## src/rtl/mem_arb_pkg.sv

```systemverilog
// rtl/mem_arb_pkg.sv - shared widths and FSM state encoding for the memory arbiter
package mem_arb_pkg;

    localparam int ADDR_W_DEF = 28;
    localparam int LINE_W_DEF = 256;

    typedef enum logic [1:0] {
        IDLE = 2'b00,
        BUSY = 2'b01,
        DONE = 2'b10
    } arb_state_t;

endpackage

```

## src/rtl/mem_arbiter_if.sv

```systemverilog
// rtl/mem_arbiter_if.sv - requester and main-memory bundle for the two-port arbiter
interface mem_arbiter_if
    import mem_arb_pkg::*;
#(
    parameter int ADDR_W = ADDR_W_DEF,
    parameter int LINE_W = LINE_W_DEF
);

    // Requester side: port 0 is the I-cache, port 1 the D-cache
    logic [ADDR_W-1:0] rq0_addr;
    logic [ADDR_W-1:0] rq1_addr;
    logic [LINE_W-1:0] rq0_wr;
    logic [LINE_W-1:0] rq1_wr;
    logic              rq0_rw;
    logic              rq1_rw;
    logic              rq0_valid;
    logic              rq1_valid;
    logic              rq0_ready;
    logic              rq1_ready;
    logic [LINE_W-1:0] rq_rd;

    // Main-memory side
    logic [ADDR_W-1:0] mem_addr;
    logic [LINE_W-1:0] mem_wr;
    logic              mem_rw;
    logic              mem_valid_out;
    logic [LINE_W-1:0] mem_rd;
    logic              mem_ready;

    logic [1:0]        gnt;

    // Arbiter view
    modport slave (
        input  rq0_addr, rq1_addr, rq0_wr, rq1_wr, rq0_rw, rq1_rw,
        input  rq0_valid, rq1_valid, mem_rd, mem_ready,
        output rq0_ready, rq1_ready, rq_rd,
        output mem_addr, mem_wr, mem_rw, mem_valid_out, gnt
    );

    // Requesters plus memory model view
    modport master (
        output rq0_addr, rq1_addr, rq0_wr, rq1_wr, rq0_rw, rq1_rw,
        output rq0_valid, rq1_valid, mem_rd, mem_ready,
        input  rq0_ready, rq1_ready, rq_rd,
        input  mem_addr, mem_wr, mem_rw, mem_valid_out, gnt
    );

endinterface

```

## src/rtl/mem_arb_pick.sv

```systemverilog
// rtl/mem_arb_pick.sv - combinational two-way winner select with last-owner tie break
module mem_arb_pick
    import mem_arb_pkg::*;
(
    input  logic       v0,
    input  logic       v1,
    input  logic       last,
    output logic [1:0] gnt
);

    // On a tie the port that did not own the bus last wins; a lone request always wins
    always_comb begin
        gnt = 2'b00;
        if (v0 && v1) begin
            gnt = last ? 2'b01 : 2'b10;
        end else if (v0) begin
            gnt = 2'b01;
        end else if (v1) begin
            gnt = 2'b10;
        end
    end

endmodule

```

## src/rtl/mem_arbiter.sv

```systemverilog
// rtl/mem_arbiter.sv - two-port cache-line arbiter to main memory; MEM_ARB_RR_EN enables round-robin ties
module mem_arbiter
    import mem_arb_pkg::*;
#(
    parameter int ADDR_W = ADDR_W_DEF,
    parameter int LINE_W = LINE_W_DEF
)(
    input  logic          clk,
    input  logic          rst_n,
    mem_arbiter_if.slave  bus
);

    arb_state_t        state;
    arb_state_t        state_nx;
    logic [1:0]        gnt_q;
    logic [1:0]        pick_gnt;
    logic              pick_last;
    logic [ADDR_W-1:0] addr_q;
    logic [LINE_W-1:0] wr_q;
    logic              rw_q;
    logic [LINE_W-1:0] rd_q;

`ifdef MEM_ARB_RR_EN
    logic last_q;

    // Remember who was served last; reset favours port 0 on the first tie
    always_ff @(posedge clk or negedge rst_n) begin
        if (!rst_n) begin
            last_q <= 1'b1;
        end else if (state == IDLE && pick_gnt != 2'b00) begin
            last_q <= pick_gnt[1];
        end
    end

    assign pick_last = last_q;
`else
    // A fixed "port 0 was last" makes the D-cache win every tie
    assign pick_last = 1'b0;
`endif

    mem_arb_pick u_pick (
        .v0   (bus.rq0_valid),
        .v1   (bus.rq1_valid),
        .last (pick_last),
        .gnt  (pick_gnt)
    );

    // State register
    always_ff @(posedge clk or negedge rst_n) begin
        if (!rst_n) begin
            state <= IDLE;
        end else begin
            state <= state_nx;
        end
    end

    // Next state: a grant starts a transaction, mem_ready ends it, DONE lasts one cycle
    always_comb begin
        state_nx = state;
        case (state)
            IDLE:    if (pick_gnt != 2'b00) state_nx = BUSY;
            BUSY:    if (bus.mem_ready)     state_nx = DONE;
            DONE:    state_nx = IDLE;
            default: state_nx = IDLE;
        endcase
    end

    // Outputs decoded from state: request strobe while busy, owner's ready pulse in DONE
    always_comb begin
        bus.mem_valid_out = (state == BUSY);
        bus.rq0_ready     = (state == DONE) && gnt_q[0];
        bus.rq1_ready     = (state == DONE) && gnt_q[1];
    end

    // Datapath: latch the winner's request at grant, the memory line on completion
    always_ff @(posedge clk or negedge rst_n) begin
        if (!rst_n) begin
            gnt_q  <= 2'b00;
            addr_q <= '0;
            wr_q   <= '0;
            rw_q   <= 1'b0;
            rd_q   <= '0;
        end else begin
            case (state)
                IDLE: begin
                    if (pick_gnt != 2'b00) begin
                        gnt_q  <= pick_gnt;
                        addr_q <= pick_gnt[1] ? bus.rq1_addr : bus.rq0_addr;
                        wr_q   <= pick_gnt[1] ? bus.rq1_wr   : bus.rq0_wr;
                        rw_q   <= pick_gnt[1] ? bus.rq1_rw   : bus.rq0_rw;
                    end
                end
                BUSY: begin
                    if (bus.mem_ready) begin
                        rd_q <= bus.mem_rd;
                    end
                end
                DONE: begin
                    gnt_q <= 2'b00;
                end
                default: begin
                    gnt_q <= 2'b00;
                end
            endcase
        end
    end

    assign bus.mem_addr = addr_q;
    assign bus.mem_wr   = wr_q;
    assign bus.mem_rw   = rw_q;
    assign bus.rq_rd    = rd_q;
    assign bus.gnt      = gnt_q;

endmodule

```

## src/flat_wrapper.sv

```systemverilog
// flat-port wrapper written by rule: the top's interface ports become plain ports
module mem_arbiter_flat import mem_arb_pkg::*;
#(
    parameter int ADDR_W = ADDR_W_DEF,
    parameter int LINE_W = LINE_W_DEF
)
  (clk, rst_n, bus_rq0_addr, bus_rq1_addr, bus_rq0_wr, bus_rq1_wr, bus_rq0_rw, bus_rq1_rw, bus_rq0_valid, bus_rq1_valid, bus_mem_rd, bus_mem_ready, bus_rq0_ready, bus_rq1_ready, bus_rq_rd, bus_mem_addr, bus_mem_wr, bus_mem_rw, bus_mem_valid_out, bus_gnt);
  mem_arbiter_if #(.ADDR_W(ADDR_W), .LINE_W(LINE_W)) bus_i ();
  input  logic clk;
  input  logic rst_n;
  input wire logic [$bits(bus_i.rq0_addr)-1:0] bus_rq0_addr;
  input wire logic [$bits(bus_i.rq1_addr)-1:0] bus_rq1_addr;
  input wire logic [$bits(bus_i.rq0_wr)-1:0] bus_rq0_wr;
  input wire logic [$bits(bus_i.rq1_wr)-1:0] bus_rq1_wr;
  input wire logic [$bits(bus_i.rq0_rw)-1:0] bus_rq0_rw;
  input wire logic [$bits(bus_i.rq1_rw)-1:0] bus_rq1_rw;
  input wire logic [$bits(bus_i.rq0_valid)-1:0] bus_rq0_valid;
  input wire logic [$bits(bus_i.rq1_valid)-1:0] bus_rq1_valid;
  input wire logic [$bits(bus_i.mem_rd)-1:0] bus_mem_rd;
  input wire logic [$bits(bus_i.mem_ready)-1:0] bus_mem_ready;
  output wire logic [$bits(bus_i.rq0_ready)-1:0] bus_rq0_ready;
  output wire logic [$bits(bus_i.rq1_ready)-1:0] bus_rq1_ready;
  output wire logic [$bits(bus_i.rq_rd)-1:0] bus_rq_rd;
  output wire logic [$bits(bus_i.mem_addr)-1:0] bus_mem_addr;
  output wire logic [$bits(bus_i.mem_wr)-1:0] bus_mem_wr;
  output wire logic [$bits(bus_i.mem_rw)-1:0] bus_mem_rw;
  output wire logic [$bits(bus_i.mem_valid_out)-1:0] bus_mem_valid_out;
  output wire logic [$bits(bus_i.gnt)-1:0] bus_gnt;
  assign bus_i.rq0_addr = bus_rq0_addr;
  assign bus_i.rq1_addr = bus_rq1_addr;
  assign bus_i.rq0_wr = bus_rq0_wr;
  assign bus_i.rq1_wr = bus_rq1_wr;
  assign bus_i.rq0_rw = bus_rq0_rw;
  assign bus_i.rq1_rw = bus_rq1_rw;
  assign bus_i.rq0_valid = bus_rq0_valid;
  assign bus_i.rq1_valid = bus_rq1_valid;
  assign bus_i.mem_rd = bus_mem_rd;
  assign bus_i.mem_ready = bus_mem_ready;
  assign bus_rq0_ready = bus_i.rq0_ready;
  assign bus_rq1_ready = bus_i.rq1_ready;
  assign bus_rq_rd = bus_i.rq_rd;
  assign bus_mem_addr = bus_i.mem_addr;
  assign bus_mem_wr = bus_i.mem_wr;
  assign bus_mem_rw = bus_i.mem_rw;
  assign bus_mem_valid_out = bus_i.mem_valid_out;
  assign bus_gnt = bus_i.gnt;
  mem_arbiter #(.ADDR_W(ADDR_W), .LINE_W(LINE_W)) u_core (.clk(clk), .rst_n(rst_n), .bus(bus_i));
endmodule
```

## config.mk

```make
export PLATFORM = asap7
export DESIGN_NAME = mem_arbiter_flat
export DESIGN_NICKNAME = d
export VERILOG_FILES = /design/src/rtl/mem_arb_pkg.sv /design/src/rtl/mem_arbiter_if.sv /design/src/rtl/mem_arb_pick.sv /design/src/rtl/mem_arbiter.sv /design/src/flat_wrapper.sv
export SDC_FILE = /design/constraint.sdc
export NUM_CORES = 1
export LEC_CHECK = 0
export BUFFER_PORTS_ARGS = -buffer_cell BUFx2_ASAP7_75t_R
export CORE_AREA = 2.5 2.5 44.1 44.3
export CORNER = TC
export DETAILED_ROUTE_END_ITERATION = 8
export DIE_AREA = 0 0 46.6 46.8
export SYNTH_ARGS = -nofsm -noshare
export SYNTH_HDL_FRONTEND = slang
export SYNTH_HIERARCHICAL = 1
export SYNTH_MINIMUM_KEEP_SIZE = 0
export SYNTH_SLANG_ARGS = --single-unit
```

## constraint.sdc

```tcl
# times in ps, capacitances in fF
create_clock -name clk -period 370 [get_ports clk]
set_input_delay 37 -clock clk [delete_from_list [all_inputs] [get_ports clk]]
set_output_delay 37 -clock clk [all_outputs]
set_load 2 [all_outputs]
```

# Yosys cells after proc, flatten, opt, wreduce, memory -nomap -nowiden
# Index checks and enable logic that the tools add are counted.
# W data, S select, Z words.
[totals]
output_inout_bits = 546
wordCells = 31
input_bits = 831
reg_bits = 545
[op_classes]
reduce_logical = 9
mux = 11
n_eq_ne = 4
n_bitwise = 1
[ops]
columns = ["cell", "count"]
rows = [
  ["$mux W256", 1],
  ["$mux W28", 1],
  ["$mux W2", 6],
  ["$pmux W2 S2", 2],
  ["$reduce_and A2 Y1", 4],
  ["$logic_and A1 B1 Y1", 3],
  ["$eq A2 B1 Y1 const B", 1],
  ["$eq A2 B2 Y1 const B", 1],
  ["$logic_not A2 Y1", 1],
  ["$ne A2 B1 Y1 const B", 1],
  ["$ne A2 B2 Y1 const B", 1],
  ["$reduce_bool A2 Y1", 1],
  ["$mux W1", 1],
  ["$not A1 Y1", 1],
]

# Longest topological paths before layout
# Gate-level depths: netlist of run 1.
[logic_depth]
depth_word = 6
mapped_depth = 9
mapped_depth_nobuf = 5

# Cells and area by module
# Netlist of run 1, hierarchy kept.
[modules_own_cells]
columns = ["mod", "instances", "seq_area_each_um2", "cells_per_inst", "area_per_inst_um2"]
rows = [
  ["mem_arbiter", 1, 206.599, 3001, 404.347],
  ["mem_arb_pick", 1, 0.000, 3, 0.277],
]

# Worst setup path after synthesis of run 1
# OpenSTA, ideal clock, no wires.
[synth_timing]
path_type = "register to register"
startpoint = "reg u_core.state[0]"
endpoint = "reg u_core.wr_q[100] (netlist: u_core/bus.mem_wr[100])"
period_less_slack_ps = 256.4
path_stages_with_launch = 7
setup_slack_ps = 113.6
setup_ps = 25.8
required_time_ps = 344.2
arrival_time_ps = 230.6
path_buffers = 3
cell_sequence = "DFFASRHQNx1 > BUFx6f > OA211x2 > BUFx12f > BUFx6f > OA211x2 > AOI21x1"
[synth_via]
elab_chain_len = 2
[synth_lines]
columns = ["element", "line_no", "source"]
rows = [
  ["from (decl)", "mem_arbiter.sv:13", "arb_state_t state;"],
  ["from (signal assigned)", "mem_arbiter.sv:53", "state <= state_nx;"],
  ["$logic_not A2 Y1", "mem_arbiter.sv:84", "case (state)"],
  ["$reduce_and A2 Y1 (no line)", "-", ""],
  ["to (signal assigned)", "mem_arbiter.sv:89", "wr_q <= pick_gnt[1] ? bus.rq1_wr : bus.rq0_wr;"],
  ["to (decl)", "mem_arbiter.sv:19", "logic [LINE_W-1:0] wr_q;"],
]
# Every way passes these cells.
# A chain may end at the register's enable or synchronous reset.

# Final worst setup path of run 1
[layout_timing]
startpoint = "reg u_core.state[0]"
endpoint = "reg u_core.rd_q[91] (netlist: u_core/bus.rq_rd[91])"
[layout_via]
elab_chain_len = 2
[layout_lines]
columns = ["element", "line_no", "source"]
rows = [
  ["$eq A2 B1 Y1", "mem_arbiter.sv:84", ""],
  ["$reduce_and A2 Y1 (no line)", "-", ""],
  ["to (signal assigned)", "mem_arbiter.sv:95", "rd_q <= bus.mem_rd;"],
  ["to (decl)", "mem_arbiter.sv:21", "logic [LINE_W-1:0] rd_q;"],
]
# Every way passes these cells.

==> results.yml, run 1 <==
status:
  status: "finished, violations left"
  violations: "max-slew violations, negative setup slack"
min_path:
  holdPathEnd: "u_core/bus.mem_wr[46]"
  hold_class: "in -> reg"
  holdPathStages: 5
  hp-start: "bus_rq1_wr[46]"
die:
  die_w_um: 46.6
  floorplan.initialDensity: 0.234
  num_rows: 154
  die-area_mm2: 0.00218
  core_area_mm2: 0.00173
  io_pins: 1377
  die_h_um: 46.8
clock_network:
  cts_made_buffers: 34
  clock_latency_ps: 99
  htree_num_levels: 2
  clock-sinks: 545
  cts_tree: "done"
  clk_pin_slew_ps: 17
  clockRootBuffer: "BUFx8"
  cts_buffer_depth: 3
power:
  total_leakage_power_nw: 519
  peakVddDrop_mv: 5.07
  p_sw_frac: 0.398
  pwr-share-seq: 0.331
  clkPwrFrac: 0.133
  netSwitchingPower_mw: 4.28
  power_density_mw_per_mm2: 15700
  power_frac_comb: 0.536
  internal_power_mw: 6.47
worst_setup_path:
  required_ps: 447
  r2r-start: "u_core/state[0]"
  end_kind: "flop"
  reg2reg_to: "u_core/bus.rq_rd[91]"
  critical_path_class: "reg -> reg"
  cp_data_arrival_time_ps: 490
  reg2reg_slack_ps: -42
  worst_setup_path_start_kind: "flop"
  crit_fanout: 68
  crit_start: "u_core/state[0]"
  reg2regPathDepth: 6
routing:
  postRouteAntennaNets: 0
  routed-via-count: 47112
  drc: 0
  wl_um: 23600
  drtIter0Drc: 1223
  first_pass_iters: 4
  wire_per_inst_um: 3.30
  via_per_inst: 6.58
synth:
  synth-async-reset-ratio: 1.00
  ys_top_cells_by_area: "DFFASRHQNx1 (51%), INVx1 (9.0%), AOI21x1 (8.3%)"
  synth.distinct_cells: 19
  synth_top_area_cell: "DFFASRHQNx1"
  avgSynthCellArea_um2: 0.135
  netlist_area_um2: 405
  synthTopCellsByCount: "INVx1 (831), DFFASRHQNx1 (545), AOI21x1 (288), NAND2x1 (287), OA211x2 (286)"
  synthesis.instances: 3004
  synth-main-ff-cell: "DFFASRHQNx1"
  synth_most_common_cell: "INVx1"
  ys_ff_latch: 545
  synth_top_cell_area_share: 0.511
  yosysSeqAreaShare: 0.511
  ys_warn_count: 34
global_routing:
  track_usage: 0.119
  grt_max_degree: 112
  grt_pass1_wl_um: 30100
  grt_pass1_vias: 38602
  grt_overflow: 0
place:
  postPlaceCellArea_um2: 530
  gp_congestion: 0.680
  port_buffers: 1376
  post-dp-hpwl_um: 18600
  placedCellCount: 5153
sta:
  period_needed_ps: 412
  tightestPinTransition_ps: 336
  setup_slack_ps: -42.4
  rsz0062_at_grt: "true"
  setup_viol: 134
  clock.fmax_mhz: 2420
  maxSlewHeadroom: -0.0488
  period_share: 1.11
  slew_viol_final: 28
  hold_violations: 0
  finalClockSkew_ps: 9.54
  tns_ps: -3079
final_layout:
  stdcell_area_um2: 687
  syn2layout_area_growth_pct: 69.8
  num_antenna_cells: 0
  final_cells: 7163
  drive_gt1_frac: 0.555
  fin_nets: 7587
flow_run:
  cap_violations: 0
-- registers in the layout, indices dropped and copies added (netlist names) --
signal	flops
u_core/bus.mem_rw	1
u_core/bus.rq_rd	256
u_core/state	2
u_core/bus.mem_addr	28
u_core/bus.mem_wr	256
u_core/bus.gnt	2
-- layer usage --
metal,wire [um],up-vias,GRT usage,part of all wire
M1,-,16548,-,-
M2,7320,24879,0.227,0.31
M3,9640,4717,0.198,0.41
M4,4630,956,0.109,0.20
M5,2030,12,0.0656,0.086
M6,4,0,0.000759,0.00017
M7,0,-,0,0
-- power groups by stage --
stage | Clock (mW) | Sequential [mW] | Combinational (mW)
2_1_floorplan | 0 | 3.48 | 2.86
3_3_place_gp | 0 | 3.58 | 4.61
3_5_place_dp | 0 | 3.58 | 4.64
4_1_cts | 1.42 | 3.55 | 5.17
5_1_grt | 1.48 | 3.60 | 6.03
6_report | 1.43 | 3.56 | 5.77
-- cell families (layout without fill, tap and decap cells) --
logic type | after synthesis | in the layout | share of synthesized area
flops | 545 | 545 | 0.511
other cells | 2 | 547 | 0.000216
buf+inv | 1074 | 4302 | 0.140
simple gates | 549 | 549 | 0.128
compound gates | 834 | 834 | 0.222
-- worst max-delay path by stage --
stage / end / slack [ps] / cells after the start
after floorplan: u_core/bus.mem_wr[100] / 114 / 6
after global placement: u_core/bus.mem_wr[172] / 43 / 8
after detailed placement: u_core/bus.mem_wr[177] / 40 / 8
after CTS: u_core/bus.mem_wr[222] / 14 / 6
after global routing: u_core/bus.mem_wr[222] / -27 / 6
final: u_core/bus.rq_rd[91] / -42 / 6
-- placed cells by master (no fill, tap or decap) --
cell type | netlist | final
BUFx2 | 202 | 3325
INVx1 | 831 | 830
DFFASRHQNx1 | 545 | 545
TIEHIx1 | 1 | 545
AOI21x1 | 288 | 288
NAND2x1 | 287 | 287
OA211x2 | 286 | 286
AO21x1 | 259 | 259
AND4x1 | 256 | 256
BUFx3 | 11 | 44
BUFx16f | 0 | 31
BUFx6f | 26 | 31
BUFx10 | 0 | 13
BUFx8 | 0 | 12
INVx4 | 0 | 5
INVx8 | 0 | 2
INVx3 | 0 | 2
INVx2 | 2 | 2
AND3x1 | 2 | 2
OR3x1 | 2 | 2
TIELOx1 | 1 | 2
CKINVDCx11 | 0 | 1
INVx6 | 0 | 1
AND2x2 | 1 | 1
NOR2x1 | 1 | 1
BUFx4 | 0 | 1
BUFx12f | 2 | 1
BUFx4f | 0 | 1
OA21x2 | 1 | 1
-- layout make-up --
type / instances / area [um^2]
repair buffers: 3412 / 253
well taps: 386 / 11.3
inverters: 833 / 36.5
multi-input cells: 1383 / 141
flip-flops and latches: 545 / 207
fillers: 8304 / 1040
clock inverters: 10 / 1.28
clock buffers: 47 / 12.7
tie cells: 547 / 23.9
-- worst max-delay path, stage by stage, from the launching register on --
cell and delay, ps:
DFFASRHQNx1 77, INVx4 15, BUFx10 26, BUFx8 89
AND4x1 38, BUFx2 20, AO21x1 15
-- stage by stage --
| step | utilization | total power, mW | worst slack (ps) | hold WS (ps) |
|---|---|---|---|---|
| finish | 0.398 | 10.8 | -42.4 | 3.84 |
| global placement | 0.307 | 8.19 | 43.4 | 57.7 |
| CTS | 0.359 | 10.1 | 13.7 | -35.5 |
| detailed placement | 0.307 | 8.22 | 40.4 | 57.6 |
| floorplan | - | 6.34 | 114 | 15.8 |
| global route | 0.398 | 11.1 | -26.8 | -0.416 |
-- what timing repair did --
item | CTS | global route
endpoints found under the hold margin | 601 | 275
setup buffers | 0 | 0
hold buffers | 1045 | 907
endpoints found under the setup margin | 0 | 97
Power figures use the tool's default switching activity.
==> run 2: changes to the inputs <==
Settings changed: CORE_AREA 2.5 2.5 44.1 44.3 to 2.5 2.5 44.5 44.7, DIE_AREA 0 0 46.6 46.8 to 0 0 47 47.2.
==> run 2 against run 1 <==
  * Global-route usage down 0.22 points
  * Register-to-register slack improved by 41 ps
  * First-iteration DRC count up 7.5%
  * Hold slack improved by 1.9 ps
  * Clock power up 3%
  * Non-clock buffer count is 154 higher
  * Combinational power hardly changed
  * Setup slack better by 41 ps
  * Critical path type unchanged
  * Final area is 1.8% higher
  * The flow still finishes with violations (max-slew violations, negative setup slack)
  * Sequential power hardly changed
==> results.yml, run 2 (synthesis gave the netlist of run 1 again) <==
routing:
  routed-via-count: 47873
  m2_length_um: 7520
  via_per_inst: 6.53
  wl_um: 24100
  postRouteAntennaNets: 0
  first_pass_iters: 5
  drc: 0
  dr_wl_m4_um: 4490
  drtIter0Drc: 1315
  wire_per_inst_um: 3.29
  dr_wl_m3_um: 9840
sta:
  period_needed_ps: 372
  hold_violations: 0
  setup_slack_ps: -1.62
  tightestPinTransition_ps: 375
  setup_viol: 5
  rsz0062_at_grt: "true"
  maxSlewHeadroom: -0.172
  finalClockSkew_ps: 12.3
  clock.fmax_mhz: 2690
  slew_viol_final: 62
  period_share: 1.00
min_path:
  holdPathStages: 5
  hp-start: "bus_mem_rd[70]"
  holdPathEnd: "u_core/bus.rq_rd[70]"
  hold_class: "in -> reg"
power:
  clkPwrFrac: 0.137
  pwr-share-seq: 0.328
  p_sw_frac: 0.400
  internal_power_mw: 6.48
  finalPower_mw: 10.8
  power_frac_comb: 0.534
  power_density_mw_per_mm2: 15400
  netSwitchingPower_mw: 4.31
  peakVddDrop_mv: 5.13
  total_leakage_power_nw: 529
place:
  preCtsSetupSlack_ps: 35.4
  post-dp-hpwl_um: 18600
  port_buffers: 1376
  gp_congestion: 0.631
  postPlaceCellArea_um2: 530
worst_setup_path:
  reg2reg_slack_ps: -2
  max_stage_delay_ps: 65
  r2r-start: "u_core/state[1]"
  critical_path_class: "reg -> reg"
  reg2reg_to: "u_core/bus.mem_wr[128]"
  cp_data_arrival_time_ps: 453
  cp_num_buf_inv: 5
  path_cells: "BUFx3 > OA211x2 > BUFx6f > BUFx6f > OA211x2 > BUFx2 > AOI21x1 > BUFx2"
  cpLargestDelayFamily: "buffers and inverters"
  worst_setup_path_start_kind: "flop"
  reg2regPathDepth: 8
  end_kind: "flop"
  crit_slowest_cell: "DFFASRHQNx1"
  required_ps: 451
  crit_fanout: 44
die:
  die-area_mm2: 0.00222
  floorplan.initialDensity: 0.230
  num_rows: 155
  die_w_um: 47
  io_pins: 1377
  die_h_um: 47.2
  core_area_mm2: 0.00176
final_layout:
  layout_common_cells: "BUFx2 (3,478), INVx1 (830), DFFASRHQNx1 (545), TIEHIx1 (545), AOI21x1 (288)"
  nFillCells: 8143
  drive_gt1_frac: 0.565
  stdcell_area_um2: 699
  fin_util: 0.398
  layout_commonest_cell: "BUFx2"
  num_antenna_cells: 0
  seqCellArea_um2: 207
  syn2layout_area_growth_pct: 72.9
  fin_nets: 7744
  multi_input_area_um2: 142
clock_network:
  cts_tree: "done"
  clk_pin_slew_ps: 18
  htree_num_levels: 2
  cts_made_buffers: 37
  clock_latency_ps: 102
  cts_buffer_depth: 3
  clockRootBuffer: "BUFx8"
  clock-sinks: 545
global_routing:
  grt_overflow: 0
  grt_pass1_vias: 38254
  grt_pass1_wl_um: 29900
  grt_max_degree: 125
  track_usage: 0.117
status:
  violations: "max-slew violations, negative setup slack"
  status: "finished, violations left"
flow_run:
  cap_violations: 0
-- run 2: cell count changes in the layout (fill, tap and decap cells not counted), sizes merged --
| cell | delta |
|---|---|
| INV | +4 |
| CKINVDC | +3 |
| BUF | +156 |
-- run 2: layout make-up --
cell class	count	area share
timing repair buffer	3566	0.378
sequential	545	0.295
multi-input combinational	1383	0.202
inverter	833	0.0522
tie	547	0.0342
clock buffer	49	0.0183
tap	388	0.0162
clock inverter	17	0.00379
-- run 2: worst reg2reg max path: stages, from the launching register on --
cell and delay [ps]:
DFFASRHQNx1 65, BUFx3 27, OA211x2 43, BUFx6f 26
BUFx6f 46, OA211x2 84, BUFx2 22, AOI21x1 12
BUFx2 23
-- run 2: metrics by stage --
step                std cells  setup TNS, ps  hold slack [ps]
detailed placement       5158              0             48.3
global route             7328          -8.38           -0.623
CTS                      6275              0            -39.8
global placement         5158              0             47.7
finish                   7328          -4.10             5.79
floorplan                3549              0             15.8
-- run 2: worst max path at each step --
stage / startpoint / to / slack (ps) / depth (start not counted)
2_1_floorplan: u_core/state[0] / u_core/bus.mem_wr[100] / 114 / 6
3_3_place_gp: bus_rq1_valid / u_core/bus.mem_wr[132] / 37 / 8
3_5_place_dp: bus_rq1_valid / u_core/bus.mem_wr[124] / 35 / 8
4_1_cts: u_core/state[0] / u_core/bus.mem_wr[106] / 3 / 7
5_1_grt: u_core/state[1] / u_core/bus.mem_wr[106] / -3 / 8
6_report: u_core/state[1] / u_core/bus.mem_wr[128] / -2 / 8
-- run 2: routing by layer --
layer  global-route usage  part of all wire  up-vias
M7                      0                 0        -
M6               0.000685            0.0019        2
M5                 0.0671             0.092       20
M4                  0.111              0.19      970
M3                  0.194              0.41     4918
M2                  0.218              0.31    25095
M1                      -                 -    16868
-- run 2: timing repair --
action / CTS / global route
setup buffers: 1 / 1
gates cloned: 0 / 1
endpoints found under the setup margin: 1 / 23
hold endpoints to repair: 667 / 348
hold buffers: 1050 / 1051
pin swaps: 0 / 1
-- run 2: power groups by stage --
| stage | clock network, mW | logic (mW) | registers, mW |
|---|---|---|---|
| CTS | 1.49 | 5.19 | 3.53 |
| global placement | 0 | 4.60 | 3.56 |
| global route | 1.54 | 6.04 | 3.58 |
| floorplan | 0 | 2.86 | 3.48 |
| finish | 1.48 | 5.76 | 3.54 |
| detailed placement | 0 | 4.62 | 3.56 |
==> run 3: changes to the inputs <==
Settings changed: MAX_ROUTING_LAYER from default to M5, PLACE_DENSITY from default to 0.42.
==> run 3 against run 2 <==
  * First-iteration DRC count is 30% lower
  * Clock-buffer cell count is 9 higher
  * Setup slack worse by 0.66 ps
  * Clock skew is 4.3 ps lower
  * Core utilization is 0.37 points lower
  * Register-to-register slack hardly changed
  * Critical path type unchanged
  * Fmax is 0.18% lower
  * The run ends with negative setup slack unresolved
  * Largest power group unchanged
==> results.yml, run 3 (synthesis gave the netlist of run 1 again) <==
min_path:
  hold_class: "in -> reg"
  hp-start: "bus_rq1_wr[211]"
  holdPathEnd: "u_core/bus.mem_wr[211]"
  holdPathStages: 6
sta:
  period_needed_ps: 372
  maxSlewHeadroom: 0.0721
  tightestPinTransition_ps: 297
  slew_viol_final: 0
  setup_slack_ps: -2.28
  setup_viol: 3
  finalClockSkew_ps: 8.00
  hold_violations: 0
  rsz0062_at_grt: "true"
  tns_ps: -2.89
  period_share: 1.01
  clock.fmax_mhz: 2690
routing:
  postRouteAntennaNets: 0
  routed-via-count: 45218
  dr_wl_m4_um: 3400
  drc: 0
  wl_um: 22500
  drtIter0Drc: 919
  dr_wl_m3_um: 9500
  first_pass_iters: 6
  via_per_inst: 6.24
  wire_per_inst_um: 3.10
  m2_length_um: 7810
worst_setup_path:
  path_cells: "BUFx3 > OA211x2 > BUFx6f > BUFx10 > OA211x2 > BUFx2 > AOI21x1 > BUFx2"
  worst_setup_path_start_kind: "flop"
  critical_path_class: "reg -> reg"
  cp_data_arrival_time_ps: 449
  crit_fanout: 52
  max_stage_delay_ps: 73
  reg2regPathDepth: 8
  crit_slowest_cell: "DFFASRHQNx1"
  required_ps: 446
  reg2reg_slack_ps: -2
  r2r-start: "u_core/state[0]"
  end_kind: "flop"
  reg2reg_to: "u_core/bus.mem_wr[141]"
global_routing:
  grt_max_degree: 116
  grt_pass1_vias: 37168
  grt_overflow: 0
  track_usage: 0.148
  grt_pass1_wl_um: 29100
final_layout:
  num_antenna_cells: 0
  nFillCells: 9893
  fin_nets: 7661
  layout_common_cells: "BUFx2 (3,409), INVx1 (830), DFFASRHQNx1 (545), TIEHIx1 (545), AOI21x1 (288)"
  multi_input_area_um2: 141
  syn2layout_area_growth_pct: 71.3
  layout_commonest_cell: "BUFx2"
  stdcell_area_um2: 693
  drive_gt1_frac: 0.560
  seqCellArea_um2: 207
  fin_util: 0.395
place:
  port_buffers: 1376
  post-dp-hpwl_um: 17700
  postPlaceCellArea_um2: 530
  gp_congestion: 0.658
  preCtsSetupSlack_ps: 47.2
clock_network:
  clock-sinks: 545
  cts_buffer_depth: 3
  htree_num_levels: 2
  cts_tree: "done"
  cts_made_buffers: 37
  clock_latency_ps: 97
  clockRootBuffer: "BUFx8"
  clk_pin_slew_ps: 22
power:
  peakVddDrop_mv: 4.78
  total_leakage_power_nw: 525
  power_density_mw_per_mm2: 15400
flow_run:
  cap_violations: 0
die:
  die-area_mm2: 0.00222
  die_w_um: 47
  num_rows: 155
  floorplan.initialDensity: 0.230
  io_pins: 1377
  die_h_um: 47.2
  core_area_mm2: 0.00176
status:
  status: "finished, violations left"
  violations: "negative setup slack"
[run 3: cell count changes in the layout (fill, tap and decap cells not counted), moves of 2 or more]
| cell | before | now |
|---|---|---|
| BUFx4f | 3 | 0 |
| BUFx12f | 0 | 2 |
| INVx5 | 3 | 1 |
| BUFx5 | 0 | 2 |
| BUFx6f | 31 | 23 |
| BUFx10 | 6 | 12 |
| CKINVDCx11 | 2 | 0 |
| BUFx2 | 3478 | 3409 |
| BUFx3 | 52 | 48 |
[run 3: timing repair]
action                     in CTS  in global routing
hold endpoints to repair      584                312
hold buffers                 1047                977
pin swaps                       0                  1
setup endpoints to repair       1                 19
gates resized for setup         5                  4
setup buffers                   1                  0
[run 3: layer usage]
layer,part of all wire,vias to the layer above,track usage
M1,-,16703,-
M2,0.35,24545,0.216
M3,0.42,3147,0.197
M4,0.15,823,0.0945
M5,0.079,0,0.0583
M6,0,0,-
M7,0,-,-
[run 3: worst max path at each step]
stage | end | slack (ps) | cells past startpoint | startpoint
3_3_place_gp | u_core/bus.mem_wr[161] | 49 | 8 | bus_rq1_valid
4_1_cts | bus_mem_valid_out | 3 | 4 | u_core/state[0]
3_5_place_dp | u_core/bus.mem_wr[163] | 47 | 8 | bus_rq1_valid
5_1_grt | u_core/bus.mem_wr[181] | -5 | 8 | u_core/state[0]
2_1_floorplan | u_core/bus.mem_wr[100] | 114 | 6 | u_core/state[0]
6_report | u_core/bus.mem_wr[141] | -2 | 8 | u_core/state[0]
[run 3: power by group]
part	switching, mW	internal (mW)	leakage (nW)
combinational	2.97	2.71	405
clock	0.706	0.780	22.1
sequential	0.501	3.02	97.2
[run 3: area by class of cell]
class / instances / share of cell area
Timing Repair Buffer: 3483 / 0.373
Sequential cell: 545 / 0.298
Multi-Input combinational cell: 1383 / 0.204
Inverter: 833 / 0.0527
Tie cell: 547 / 0.0345
Clock buffer: 58 / 0.0199
Tap cell: 388 / 0.0163
Clock inverter: 9 / 0.00158
[run 3: worst max-delay path, delay by kind of cell (launching register included)]
family	cells	cell delay, ps
buf+inv	5	134
flops	1	73
compound gates	3	113
[run 3: through the flow]
stage | std cells | hold slack, ps | power, mW
floorplan | 3549 | 15.8 | 6.34
global placement | 5154 | 47.7 | 8.17
detailed placement | 5154 | 46.2 | 8.18
CTS | 6269 | -38.4 | 10.2
global route | 7246 | -0.835 | 11.1
finish | 7246 | 5.16 | 10.7
